[config.mk]
export PLATFORM = asap7
export DESIGN_NAME = axi_read_arbiter_flat
export DESIGN_NICKNAME = d
export VERILOG_FILES = /design/src/rtl/axi_read_arbiter_if.sv /design/src/rtl/axi_read_arbiter.sv /design/src/flat_wrapper.sv
export SDC_FILE = /design/constraint.sdc
export NUM_CORES = 1
export LEC_CHECK = 0
export BUFFER_PORTS_ARGS = -buffer_cell BUFx2_ASAP7_75t_R
export CORE_MARGIN = 1
export CORE_UTILIZATION = 41
export CORNER = TC
export CTS_BUF_LIST = BUFx8_ASAP7_75t_R
export DETAILED_ROUTE_END_ITERATION = 12
export GPL_ROUTABILITY_DRIVEN = 1
export HOLD_SLACK_MARGIN = 3.0
export PLACE_DENSITY = 0.91
export SLEW_MARGIN = 30
export SYNTH_ARGS = -nofsm -noshare
export SYNTH_HDL_FRONTEND = slang
export SYNTH_SLANG_ARGS = --single-unit
[constraint.sdc]
# times in ps, capacitances in fF
create_clock -name ACLK -period 250 [get_ports ACLK]
set_clock_uncertainty 15 [all_clocks]
set_input_delay 12.5 -clock ACLK [delete_from_list [all_inputs] [get_ports ACLK]]
set_output_delay 12.5 -clock ACLK [all_outputs]
set_load 2 [all_outputs]
[src/rtl/axi_read_arbiter_if.sv]
// AXI4 read-path bundle shared by the arbiter and its environment.
// Upstream (s_*) signals are packed per master, downstream (m_*) per slave.
interface axi_read_arbiter_if #(
  parameter int MASTER_NUM = 2,
  parameter int SLAVE_NUM  = 3,
  parameter int ADDR_WIDTH = 32,
  parameter int DATA_WIDTH = 32,
  parameter int ID_WIDTH   = 4
);
  // upstream AR
  logic [MASTER_NUM-1:0]            s_arvalid;
  logic [MASTER_NUM-1:0]            s_arready;
  logic [MASTER_NUM*ADDR_WIDTH-1:0] s_araddr;
  logic [MASTER_NUM*8-1:0]          s_arlen;
  logic [MASTER_NUM*ID_WIDTH-1:0]   s_arid;
  // upstream R
  logic [MASTER_NUM-1:0]            s_rvalid;
  logic [MASTER_NUM-1:0]            s_rready;
  logic [DATA_WIDTH-1:0]            s_rdata;
  logic [1:0]                       s_rresp;
  logic                             s_rlast;
  logic [ID_WIDTH-1:0]              s_rid;
  // downstream AR
  logic [SLAVE_NUM-1:0]             m_arvalid;
  logic [SLAVE_NUM-1:0]             m_arready;
  logic [ADDR_WIDTH-1:0]            m_araddr;
  logic [7:0]                       m_arlen;
  logic [ID_WIDTH-1:0]              m_arid;
  // downstream R
  logic [SLAVE_NUM-1:0]             m_rvalid;
  logic [SLAVE_NUM-1:0]             m_rready;
  logic [SLAVE_NUM*DATA_WIDTH-1:0]  m_rdata;
  logic [SLAVE_NUM*2-1:0]           m_rresp;
  logic [SLAVE_NUM-1:0]             m_rlast;
  logic [SLAVE_NUM*ID_WIDTH-1:0]    m_rid;

  // Arbiter view: masters the downstream slaves, serves the upstream masters.
  modport master (
    input  s_arvalid, s_araddr, s_arlen, s_arid, s_rready,
           m_arready, m_rvalid, m_rdata, m_rresp, m_rlast, m_rid,
    output s_arready, s_rvalid, s_rdata, s_rresp, s_rlast, s_rid,
           m_arvalid, m_araddr, m_arlen, m_arid, m_rready
  );

  // Environment view: the requesting masters and responding slaves.
  modport slave (
    output s_arvalid, s_araddr, s_arlen, s_arid, s_rready,
           m_arready, m_rvalid, m_rdata, m_rresp, m_rlast, m_rid,
    input  s_arready, s_rvalid, s_rdata, s_rresp, s_rlast, s_rid,
           m_arvalid, m_araddr, m_arlen, m_arid, m_rready
  );
endinterface

[src/rtl/axi_read_arbiter.sv]
// AXI4 read arbiter: round-robin over MASTER_NUM masters, one transaction in
// flight, address decoded to SLAVE_NUM slaves, DECERR burst for unmapped hits.

// Address map: the top address nibble selects the slave (nibble j -> slave j).
// Nibbles >= SLAVE_NUM hit nothing and produce an all-zero select.
module axi_read_addr_decoder #(
  parameter int SLAVE_NUM = 3
) (
  input  logic [3:0]           region,
  output logic [SLAVE_NUM-1:0] sel
);
  // one-hot compare of the region nibble against each slave index
  always_comb begin
    sel = '0;
    for (int unsigned j = 0; j < SLAVE_NUM; j++) begin
      if (region == 4'(j)) sel[j] = 1'b1;
    end
  end
endmodule

module axi_read_arbiter #(
  parameter int MASTER_NUM = 2,
  parameter int SLAVE_NUM  = 3,
  parameter int ADDR_WIDTH = 32,
  parameter int DATA_WIDTH = 32,
  parameter int ID_WIDTH   = 4
) (
  input logic                ACLK,
  input logic                ARESET,
  axi_read_arbiter_if.master bus
);
  localparam int GW = (MASTER_NUM > 1) ? $clog2(MASTER_NUM) : 1;

  typedef enum logic [1:0] {IDLE, ADDR, DATA, ERR} state_t;

  state_t                state;
  logic [GW-1:0]         rr_ptr;
  logic [GW-1:0]         grant;
  logic [ADDR_WIDTH-1:0] addr_q;
  logic [7:0]            len_q;
  logic [ID_WIDTH-1:0]   id_q;
  logic [SLAVE_NUM-1:0]  sel_q;
  logic [7:0]            beat_cnt;

  logic                  found;
  logic [GW-1:0]         winner;
  logic [GW:0]           cand;
  logic [GW-1:0]         next_ptr;
  logic [ADDR_WIDTH-1:0] win_addr;
  logic [7:0]            win_len;
  logic [ID_WIDTH-1:0]   win_id;
  logic [SLAVE_NUM-1:0]  win_sel;

  logic                  r_valid;
  logic                  r_last;
  logic [DATA_WIDTH-1:0] r_data;
  logic [1:0]            r_resp;
  logic [ID_WIDTH-1:0]   r_id;

  // round-robin search: first requester at or after the pointer, wrapping
  always_comb begin
    found  = 1'b0;
    winner = '0;
    cand   = '0;
    for (int unsigned i = 0; i < MASTER_NUM; i++) begin
      cand = {1'b0, rr_ptr} + (GW+1)'(i);
      if (cand >= (GW+1)'(MASTER_NUM)) cand = cand - (GW+1)'(MASTER_NUM);
      if (!found && bus.s_arvalid[cand[GW-1:0]]) begin
        found  = 1'b1;
        winner = cand[GW-1:0];
      end
    end
  end

  assign next_ptr = (int'(winner) == MASTER_NUM - 1) ? '0 : winner + 1'b1;
  assign win_addr = bus.s_araddr[int'(winner)*ADDR_WIDTH +: ADDR_WIDTH];
  assign win_len  = bus.s_arlen[int'(winner)*8 +: 8];
  assign win_id   = bus.s_arid[int'(winner)*ID_WIDTH +: ID_WIDTH];

  axi_read_addr_decoder #(
    .SLAVE_NUM (SLAVE_NUM)
  ) u_dec (
    .region (win_addr[ADDR_WIDTH-1 -: 4]),
    .sel    (win_sel)
  );

  // R fields of the selected slave (select is one-hot, so OR-merge is a mux)
  always_comb begin
    r_valid = 1'b0;
    r_last  = 1'b0;
    r_data  = '0;
    r_resp  = '0;
    r_id    = '0;
    for (int unsigned j = 0; j < SLAVE_NUM; j++) begin
      if (sel_q[j]) begin
        r_valid = r_valid | bus.m_rvalid[j];
        r_last  = r_last  | bus.m_rlast[j];
        r_data  = r_data  | bus.m_rdata[j*DATA_WIDTH +: DATA_WIDTH];
        r_resp  = r_resp  | bus.m_rresp[j*2 +: 2];
        r_id    = r_id    | bus.m_rid[j*ID_WIDTH +: ID_WIDTH];
      end
    end
  end

  // transaction FSM: capture in IDLE, forward AR, route or synthesize R
  always_ff @(posedge ACLK or posedge ARESET) begin
    if (ARESET) begin
      state    <= IDLE;
      rr_ptr   <= '0;
      grant    <= '0;
      addr_q   <= '0;
      len_q    <= '0;
      id_q     <= '0;
      sel_q    <= '0;
      beat_cnt <= '0;
    end else begin
      case (state)
        IDLE: begin
          if (found) begin
            grant    <= winner;
            addr_q   <= win_addr;
            len_q    <= win_len;
            id_q     <= win_id;
            sel_q    <= win_sel;
            beat_cnt <= '0;
            rr_ptr   <= next_ptr;
            state    <= (|win_sel) ? ADDR : ERR;
          end
        end
        ADDR: begin
          if (|(sel_q & bus.m_arready)) state <= DATA;
        end
        DATA: begin
          if (r_valid && bus.s_rready[grant] && r_last) state <= IDLE;
        end
        ERR: begin
          if (bus.s_rready[grant]) begin
            if (beat_cnt == len_q) begin
              beat_cnt <= '0;
              state    <= IDLE;
            end else begin
              beat_cnt <= beat_cnt + 8'd1;
            end
          end
        end
        default: state <= IDLE;
      endcase
    end
  end

  assign bus.m_araddr = addr_q;
  assign bus.m_arlen  = len_q;
  assign bus.m_arid   = id_q;

  // per-state handshake and routing outputs; ready is also masked by reset
  always_comb begin
    bus.s_arready = '0;
    bus.s_rvalid  = '0;
    bus.s_rdata   = '0;
    bus.s_rresp   = '0;
    bus.s_rlast   = 1'b0;
    bus.s_rid     = '0;
    bus.m_arvalid = '0;
    bus.m_rready  = '0;
    case (state)
      IDLE: begin
        if (found && !ARESET) bus.s_arready[winner] = 1'b1;
      end
      ADDR: begin
        bus.m_arvalid = sel_q;
      end
      DATA: begin
        bus.s_rvalid[grant] = r_valid;
        bus.m_rready        = sel_q & {SLAVE_NUM{bus.s_rready[grant]}};
        bus.s_rdata         = r_data;
        bus.s_rresp         = r_resp;
        bus.s_rlast         = r_last;
        bus.s_rid           = r_id;
      end
      ERR: begin
        bus.s_rvalid[grant] = 1'b1;
        bus.s_rresp         = 2'b11;
        bus.s_rlast         = (beat_cnt == len_q);
        bus.s_rid           = id_q;
      end
      default: ;
    endcase
  end
endmodule

[src/flat_wrapper.sv]
// flat-port wrapper written by rule: the top's interface ports become plain ports
module axi_read_arbiter_flat 
#(
  parameter int MASTER_NUM = 2,
  parameter int SLAVE_NUM  = 3,
  parameter int ADDR_WIDTH = 32,
  parameter int DATA_WIDTH = 32,
  parameter int ID_WIDTH   = 4
)
  (ACLK, ARESET, bus_s_arvalid, bus_s_araddr, bus_s_arlen, bus_s_arid, bus_s_rready, bus_m_arready, bus_m_rvalid, bus_m_rdata, bus_m_rresp, bus_m_rlast, bus_m_rid, bus_s_arready, bus_s_rvalid, bus_s_rdata, bus_s_rresp, bus_s_rlast, bus_s_rid, bus_m_arvalid, bus_m_araddr, bus_m_arlen, bus_m_arid, bus_m_rready);
  axi_read_arbiter_if #(.MASTER_NUM(MASTER_NUM), .SLAVE_NUM(SLAVE_NUM), .ADDR_WIDTH(ADDR_WIDTH), .DATA_WIDTH(DATA_WIDTH), .ID_WIDTH(ID_WIDTH)) bus_i ();
  input logic ACLK;
  input logic ARESET;
  input wire logic [$bits(bus_i.s_arvalid)-1:0] bus_s_arvalid;
  input wire logic [$bits(bus_i.s_araddr)-1:0] bus_s_araddr;
  input wire logic [$bits(bus_i.s_arlen)-1:0] bus_s_arlen;
  input wire logic [$bits(bus_i.s_arid)-1:0] bus_s_arid;
  input wire logic [$bits(bus_i.s_rready)-1:0] bus_s_rready;
  input wire logic [$bits(bus_i.m_arready)-1:0] bus_m_arready;
  input wire logic [$bits(bus_i.m_rvalid)-1:0] bus_m_rvalid;
  input wire logic [$bits(bus_i.m_rdata)-1:0] bus_m_rdata;
  input wire logic [$bits(bus_i.m_rresp)-1:0] bus_m_rresp;
  input wire logic [$bits(bus_i.m_rlast)-1:0] bus_m_rlast;
  input wire logic [$bits(bus_i.m_rid)-1:0] bus_m_rid;
  output wire logic [$bits(bus_i.s_arready)-1:0] bus_s_arready;
  output wire logic [$bits(bus_i.s_rvalid)-1:0] bus_s_rvalid;
  output wire logic [$bits(bus_i.s_rdata)-1:0] bus_s_rdata;
  output wire logic [$bits(bus_i.s_rresp)-1:0] bus_s_rresp;
  output wire logic [$bits(bus_i.s_rlast)-1:0] bus_s_rlast;
  output wire logic [$bits(bus_i.s_rid)-1:0] bus_s_rid;
  output wire logic [$bits(bus_i.m_arvalid)-1:0] bus_m_arvalid;
  output wire logic [$bits(bus_i.m_araddr)-1:0] bus_m_araddr;
  output wire logic [$bits(bus_i.m_arlen)-1:0] bus_m_arlen;
  output wire logic [$bits(bus_i.m_arid)-1:0] bus_m_arid;
  output wire logic [$bits(bus_i.m_rready)-1:0] bus_m_rready;
  assign bus_i.s_arvalid = bus_s_arvalid;
  assign bus_i.s_araddr = bus_s_araddr;
  assign bus_i.s_arlen = bus_s_arlen;
  assign bus_i.s_arid = bus_s_arid;
  assign bus_i.s_rready = bus_s_rready;
  assign bus_i.m_arready = bus_m_arready;
  assign bus_i.m_rvalid = bus_m_rvalid;
  assign bus_i.m_rdata = bus_m_rdata;
  assign bus_i.m_rresp = bus_m_rresp;
  assign bus_i.m_rlast = bus_m_rlast;
  assign bus_i.m_rid = bus_m_rid;
  assign bus_s_arready = bus_i.s_arready;
  assign bus_s_rvalid = bus_i.s_rvalid;
  assign bus_s_rdata = bus_i.s_rdata;
  assign bus_s_rresp = bus_i.s_rresp;
  assign bus_s_rlast = bus_i.s_rlast;
  assign bus_s_rid = bus_i.s_rid;
  assign bus_m_arvalid = bus_i.m_arvalid;
  assign bus_m_araddr = bus_i.m_araddr;
  assign bus_m_arlen = bus_i.m_arlen;
  assign bus_m_arid = bus_i.m_arid;
  assign bus_m_rready = bus_i.m_rready;
  axi_read_arbiter #(.MASTER_NUM(MASTER_NUM), .SLAVE_NUM(SLAVE_NUM), .ADDR_WIDTH(ADDR_WIDTH), .DATA_WIDTH(DATA_WIDTH), .ID_WIDTH(ID_WIDTH)) u_core (.ACLK(ACLK), .ARESET(ARESET), .bus(bus_i));
endmodule
==> flow_summary.yaml, run 1 <==
routing:
  vias: 8079
  ant_nets: 0
  first_pass_iters: 4
  initialDrtViolationCount: 187
  drc: 0
  wire_per_inst_um: 2.65
  totalWireLength_um: 3000
  avgViaCountPerCell: 7.14
clock_network:
  clock_path_buffers: 2
  clock_latency_ps: 53
  htreeDepth: 3
  clock-root-buffer: "BUFx8"
  cts_num_sinks: 59
  clkTransAtPathRegs_ps: 16
  cts_tree: "done"
  cts_made_buffers: 9
critical_path:
  path_buf_inv: 1
  crit_path_frequent_cell: "OR3x1"
  cp_max_fo: 3
  cp_cell_sequence: "BUFx3 -> OR4x2 -> OR3x1 -> OR2x2 -> OR3x1 -> OA211x2"
  r2r_cells: 6
  cp-start-kind: "register"
  r2r_slack_ps: -45
  critical_path_depth: 6
  cp_slowest_stage_delay_ps: 69
  worstSetupEndpointType: "register"
  critical_path_class: "reg -> reg"
  slowest_stage: "DFFASRHQNx1"
  crit_family: "simple AND/OR/NAND/NOR gates"
  arrival_ps: 328
  critPathRequiredTime_ps: 282
global_routing:
  grtUsageTotal_pct: 16.0
  grt_pass1_vias: 7428
  grt.overflow.total: 0
  grt_pass1_wl_um: 3920
  grt_max_degree: 33
final_layout:
  nets: 1255
  post-route-util_pct: 81.0
  syn2layout_area_growth_pct: 94.2
  multi_input_area_um2: 34.8
  antenna_cells: 0
  layout-drive-gt1-share_pct: 73.0
  fillers: 526
  final-seq-area_um2: 22.4
synth:
  yosysWarnings: 1
  yosysUniqueCellTypes: 34
  netlist_area_um2: 59.1
  syn_avg_cell_area_um2: 0.139
  synthArstFlopShare_pct: 100
  syn_inst: 424
  yosysTopAreaCellShare_pct: 37.8
  yosys_register_bits: 59
  synth_commonest_cells: "60 x AO21x1, 59 x DFFASRHQNx1, 57 x INVx1"
  ys_seq_area_share_pct: 37.8
  synth_flop_cell: "DFFASRHQNx1"
  synth.area.top_cells: "DFFASRHQNx1 38%, AO22x1 11%, AO222x2 11%"
  synth_top_area_cell: "DFFASRHQNx1"
  yosysMostFrequentCell: "AO21x1"
die:
  initial_utilization_pct: 41.7
  die_w_um: 14.0
  core-area_um2: 142
  rows: 44
  ioPinCount: 310
  fp.dieH_um: 14.0
  dieArea_um2: 196
power:
  vdd_ir_drop_max_v: 0.00599
  p_leak_uw: 0.114
  power_density_nw_per_um2: 23100
placed_design:
  place_hpwl_um: 1580
  port_buffers: 309
  pre_cts_slack_ps: -13.0
  routabilityCongestion: 0.646
timing:
  fin_crit_sh_pct: 118
  worst_slack_ps: -45.4
  relSlewSlack_pct: 74.4
  rsz0062_at_grt: "yes"
  finalHoldViolCount: 0
  max_freq_mhz: 3390
  final-setup-viol-count: 100
  period_needed_ps: 295
  tightestPinTransition_ps: 82.0
  finalMaxSlewViolations: 0
min_path:
  hold_path.class: "in -> reg"
  hold_depth: 4
status:
  status: "finished, violations left"
  failed_checks: "setup timing"
run:
  maxCapViolations: 0
report_power, final:
group	switching, uW	total, uW	leakage [uW]	internal, uW
clock network	114	244	0.00253	129
registers	59.8	486	0.00980	426
logic	838	1920	0.102	1080
total	1010	2650	0.114	1640
cells by family (layout without fill, tap and decap cells):
kind of cell    after synthesis  in the layout  share of synthesized area [%]
flops                        59             59                           37.8
compound gates              180            180                           37.9
other cells                   1             59                         0.0740
simple gates                 84             92                           13.1
xor+xnor                      8              8                           2.17
buf+inv                      92            645                           8.97
state kept, by name, summed over array words and instances, names as in the netlist:
register / flops
u_core.state: 2
u_core.bus.m_araddr: 32
u_core.rr_ptr: 1
u_core.beat_cnt: 8
u_core.bus.m_arlen: 8
u_core.bus.m_arid: 4
u_core.sel_q: 3
u_core.grant: 1
worst paths after layout:
| path | from | to |
|---|---|---|
| max | u_core.beat_cnt[1] | u_core.beat_cnt[7] |
| min | bus_m_rvalid[0] | u_core.state[1] |
| max reg2reg | u_core.beat_cnt[1] | u_core.beat_cnt[7] |
| min reg2reg | u_core.bus.m_araddr[17] | u_core.bus.m_araddr[17] |
| max in group asynchronous | ARESET | u_core.bus.m_araddr[13] |
| min in group asynchronous | ARESET | u_core.beat_cnt[7] |
per-stage QoR:
step	hold slack (ps)	cells	TNS [ps]	total power [uW]	instance area [um2]
2_1_floorplan	5.63	482	-359	1430	62.1
3_3_place_gp	17.1	892	-32.4	1850	88.7
3_5_place_dp	17.7	892	-82.4	1870	88.7
4_1_cts	3.49	1101	-1313	2300	107
5_1_grt	3.34	1131	-2325	2710	115
6_report	3.00	1131	-1765	2650	115
tightest hold or removal path, stage by stage:
cell	delay, ps
BUFx2	15
AOI21x1	10
OA21x2	24
OA31x2	23
metal layers:
| layer | vias up | track usage (%) | routed length (um) |
|---|---|---|---|
| M7 | - | 0 | 0 |
| M6 | 0 | 0 | 0 |
| M5 | 2 | 7.13 | 190 |
| M4 | 203 | 6.61 | 480 |
| M3 | 1005 | 35.3 | 1550 |
| M2 | 4119 | 28.7 | 779 |
| M1 | 2750 | - | - |
cells in the final DEF, fill, tap and decap left out, drive strengths merged, types with 2 or more instances in the layout:
| master | synthesis | final |
|---|---|---|
| TIEHI | 1 | 59 |
| AO21 | 61 | 61 |
| OR3 | 2 | 2 |
| AND4 | 3 | 3 |
| DFFASRHQN | 59 | 59 |
| OR4 | 5 | 5 |
| AO222 | 36 | 36 |
| AO22 | 51 | 51 |
| NAND2 | 5 | 5 |
| NOR2 | 10 | 10 |
| AND3 | 14 | 14 |
| OAI21 | 4 | 4 |
| OR2 | 3 | 3 |
| OAI22 | 2 | 2 |
| BUF | 35 | 581 |
| AO221 | 3 | 3 |
| OA31 | 2 | 2 |
| OA21 | 10 | 10 |
| AND2 | 41 | 49 |
| OA211 | 2 | 2 |
| INV | 57 | 64 |
| AOI21 | 6 | 6 |
| XOR2 | 8 | 8 |
what timing repair did:
action / 4_1_cts / 5_1_grt
setup endpoints to repair: 94 / 102
setup buffers: 18 / 18
endpoints found under the hold margin: 60 / 1
cloned: 6 / 13
pin swaps: 17 / 35
resized for setup: 87 / 137
hold buffers: 169 / 1
layout make-up:
| cell class | count | share of cell area, % |
|---|---|---|
| Sequential cell | 59 | 19.5 |
| Timing Repair Buffer | 572 | 41.6 |
| Inverter | 57 | 2.32 |
| Tie cell | 59 | 2.25 |
| Clock inverter | 7 | 0.368 |
| Multi-Input combinational cell | 280 | 30.3 |
| Tap cell | 88 | 2.23 |
| Clock buffer | 9 | 1.37 |
(Power assumes the default switching activity.)
==> run 2, diff against run 1 <==
--- a/config.mk
+++ b/config.mk
@@ -7,7 +7,7 @@
 export LEC_CHECK = 0
 export BUFFER_PORTS_ARGS = -buffer_cell BUFx2_ASAP7_75t_R
 export CORE_MARGIN = 1
-export CORE_UTILIZATION = 41
+export CORE_UTILIZATION = 42
 export CORNER = TC
 export CTS_BUF_LIST = BUFx8_ASAP7_75t_R
 export DETAILED_ROUTE_END_ITERATION = 12
@@ -17,4 +17,6 @@
 export SLEW_MARGIN = 30
 export SYNTH_ARGS = -nofsm -noshare
 export SYNTH_HDL_FRONTEND = slang
+export SYNTH_HIERARCHICAL = 1
+export SYNTH_MINIMUM_KEEP_SIZE = 0
 export SYNTH_SLANG_ARGS = --single-unit
==> flow_summary.yaml, run 2 <==
status:
  status: "finished, violations left"
  failed_checks: "setup timing"
synth:
  syn_inst: 521
  yosysWarnings: 34
  synthArstFlopShare_pct: 100
  yosysMostFrequentCell: "AND2x2"
  yosys_register_bits: 59
  netlist_area_um2: 65.4
  synth_comb_area_leader: "simple AND/OR/NAND/NOR gates"
  synth_simple_gate_area_share_pct: 28.1
  yosysTopAreaCellShare_pct: 34.2
  synth_fa_ha_area_share_pct: 0
  yosysUniqueCellTypes: 31
  syn_avg_cell_area_um2: 0.126
  synth.area.top_cells: "DFFASRHQNx1 34%, AND2x2 16%, AO222x2 9.9%"
  synth_xor_area_share_pct: 1.98
  ys_seq_area_share_pct: 34.2
  synth_commonest_cells: "120 x AND2x2, 68 x INVx1, 59 x DFFASRHQNx1"
  synth_flop_cell: "DFFASRHQNx1"
  synth_compound_area_share_pct: 25.7
  synth_top_area_cell: "DFFASRHQNx1"
clock_network:
  cts_made_buffers: 9
  clock_path_buffers: 2
  cts_num_sinks: 59
  cts_tree: "done"
  htreeDepth: 3
  clock-root-buffer: "BUFx8"
  clock_latency_ps: 52
  clkTransAtPathRegs_ps: 15
global_routing:
  grt_pass1_wl_um: 3490
  grt.overflow.total: 0
  grtUsageTotal_pct: 13.2
  grt_max_degree: 60
  grt_pass1_vias: 6880
final_layout:
  final_cell_mix: "267 x BUFx2, 90 x AND2x2, 63 x BUFx3, 62 x INVx1"
  syn2layout_area_growth_pct: 66.0
  layout-drive-gt1-share_pct: 70.1
  layout_commonest_cell: "BUFx2"
  final_cells: 1046
  antenna_cells: 0
  post-route-util_pct: 71.9
  fillers: 713
  postLayoutCellArea_um2: 109
  largest_register_ff_count: 32
  nets: 1169
critical_path:
  crit_path_frequent_cell: "AO21x1"
  path_buf_inv: 0
  rr_startpoint: "u_core/rr_ptr"
  slowest_stage: "DFFASRHQNx1"
  cp_slowest_stage_delay_ps: 67
  r2r_slack_ps: -66
  cp_max_fo: 6
  worstSetupEndpointType: "register"
  critical_path_class: "reg -> reg"
  critPathRequiredTime_ps: 270
  cp-start-kind: "register"
  crit_family: "compound AO/OA/AOI/OAI gates"
  arrival_ps: 336
  r2r_cells: 9
  reg2reg_to: "u_core/state[1]"
  cp_cell_sequence: "AOI21x1 -> AND2x2 -> AO21x1 -> NOR2x1 -> AND3x1 -> OR3x1 -> AO21x1 -> OA211x2 -> AOI22x1"
power:
  internal_power_uw: 1920
  pwr-share-comb_pct: 73.7
  switching_share_pct: 36.7
  seq_power_share_pct: 17.6
  power_density_nw_per_um2: 28000
  p_switching_uw: 1110
  vdd_ir_drop_max_v: 0.00666
  clkPwrFrac_pct: 8.7
  p_leak_uw: 0.0990
timing:
  relSlewSlack_pct: 46.0
  finalMaxSlewViolations: 0
  finalHoldViolCount: 0
  final-setup-viol-count: 92
  tightestPinTransition_ps: 173
  fin_crit_sh_pct: 126
  rsz0062_at_grt: "yes"
  max_freq_mhz: 3170
  period_needed_ps: 316
  worst_slack_ps: -65.7
placed_design:
  place_hpwl_um: 1700
  dp.cells: 980
  port_buffers: 309
  post_dp_cell_area_um2: 94.2
  routabilityCongestion: 0.634
routing:
  vias: 7100
  initialDrtViolationCount: 136
  first_pass_iters: 4
  ant_nets: 0
  wire_per_inst_um: 2.32
  avgViaCountPerCell: 6.79
  drc: 0
  totalWireLength_um: 2430
die:
  rows: 45
  dieArea_um2: 210
  initial_utilization_pct: 43.3
  ioPinCount: 310
  core-area_um2: 151
  die_w_um: 14.5
  fp.dieH_um: 14.5
run:
  maxCapViolations: 0
min_path:
  hold_path.class: "in -> async"
run 2: cell count changes after synthesis, sizes merged, moves of 6 or more:
cell	delta
OR3	+44
OAI21	+6
BUF	+8
AND2	+79
XNOR2	+8
INV	+12
OA21	+47
AO21	-46
AO22	-45
XOR2	-8
run 2: timing repair:
item | 4_1_cts | 5_1_grt
resized for setup | 110 | 82
endpoints found under the setup margin | 76 | 104
cloned | 14 | 5
hold buffers | 3 | 0
setup buffers | 23 | 11
pin swaps | 65 | 34
hold endpoints to repair | 3 | 0
run 2: layout make-up:
type / count / area (um2) / area share [%]
multi-input cells: 350 / 38.5 / 35.5
repair buffers: 404 / 37.1 / 34.2
flip-flops and latches: 59 / 22.4 / 20.6
inverters: 69 / 3.13 / 2.89
well taps: 90 / 2.62 / 2.42
tie cells: 59 / 2.58 / 2.38
clock buffers: 11 / 1.92 / 1.77
clock inverters: 4 / 0.306 / 0.282
run 2: worst max path at each step:
stage | end | from | cells after the start | slack (ps)
floorplan | u_core/state[1] | u_core/rr_ptr | 9 | -65
global placement | u_core/state[1] | u_core/rr_ptr | 9 | -63
detailed placement | u_core/state[1] | u_core/rr_ptr | 9 | -69
CTS | u_core/state[1] | u_core/rr_ptr | 9 | -64
global route | u_core/state[1] | u_core/rr_ptr | 9 | -71
finish | u_core/state[1] | u_core/rr_ptr | 9 | -66
run 2: kinds of logic after synthesis:
| family | Yosys count |
|---|---|
| xor+xnor | 8 |
| simple gates | 207 |
| compound gates | 134 |
| other cells | 1 |
| buf+inv | 112 |
| flops | 59 |
run 2: routing by layer:
| metal | GRT usage, % | up-vias | wire length [um] |
|---|---|---|---|
| M1 | - | 2597 | - |
| M3 | 24.8 | 698 | 1080 |
| M2 | 26.7 | 3603 | 748 |
| M4 | 7.13 | 202 | 388 |
| M6 | 0 | 0 | 0 |
| M5 | 6.68 | 0 | 215 |
| M7 | 0 | - | 0 |
run 2: through the flow:
stage	setup WS, ps	hold slack, ps	power [uW]	setup TNS [ps]
after global routing	-71.0	3.78	3120	-2549
after detailed placement	-68.6	52.0	2180	-265
after CTS	-63.6	4.89	2770	-1816
after floorplan	-64.6	24.5	1700	-248
final	-65.7	2.90	3040	-2001
after global placement	-63.1	51.1	2170	-215
run 2: power groups by stage:
stage | clock [uW] | combinational (uW) | sequential (uW)
global route | 275 | 2300 | 541
detailed placement | 0 | 1640 | 538
floorplan | 0 | 1170 | 530
CTS | 266 | 1970 | 533
finish | 265 | 2240 | 534
global placement | 0 | 1630 | 535
run 2: worst reg2reg max path, stage delays in order (launching register included):
cell	delay [ps]
DFFASRHQNx1	67
AOI21x1	31
AND2x2	26
AO21x1	23
NOR2x1	17
AND3x1	20
OR3x1	29
AO21x1	20
OA211x2	35
AOI22x1	15
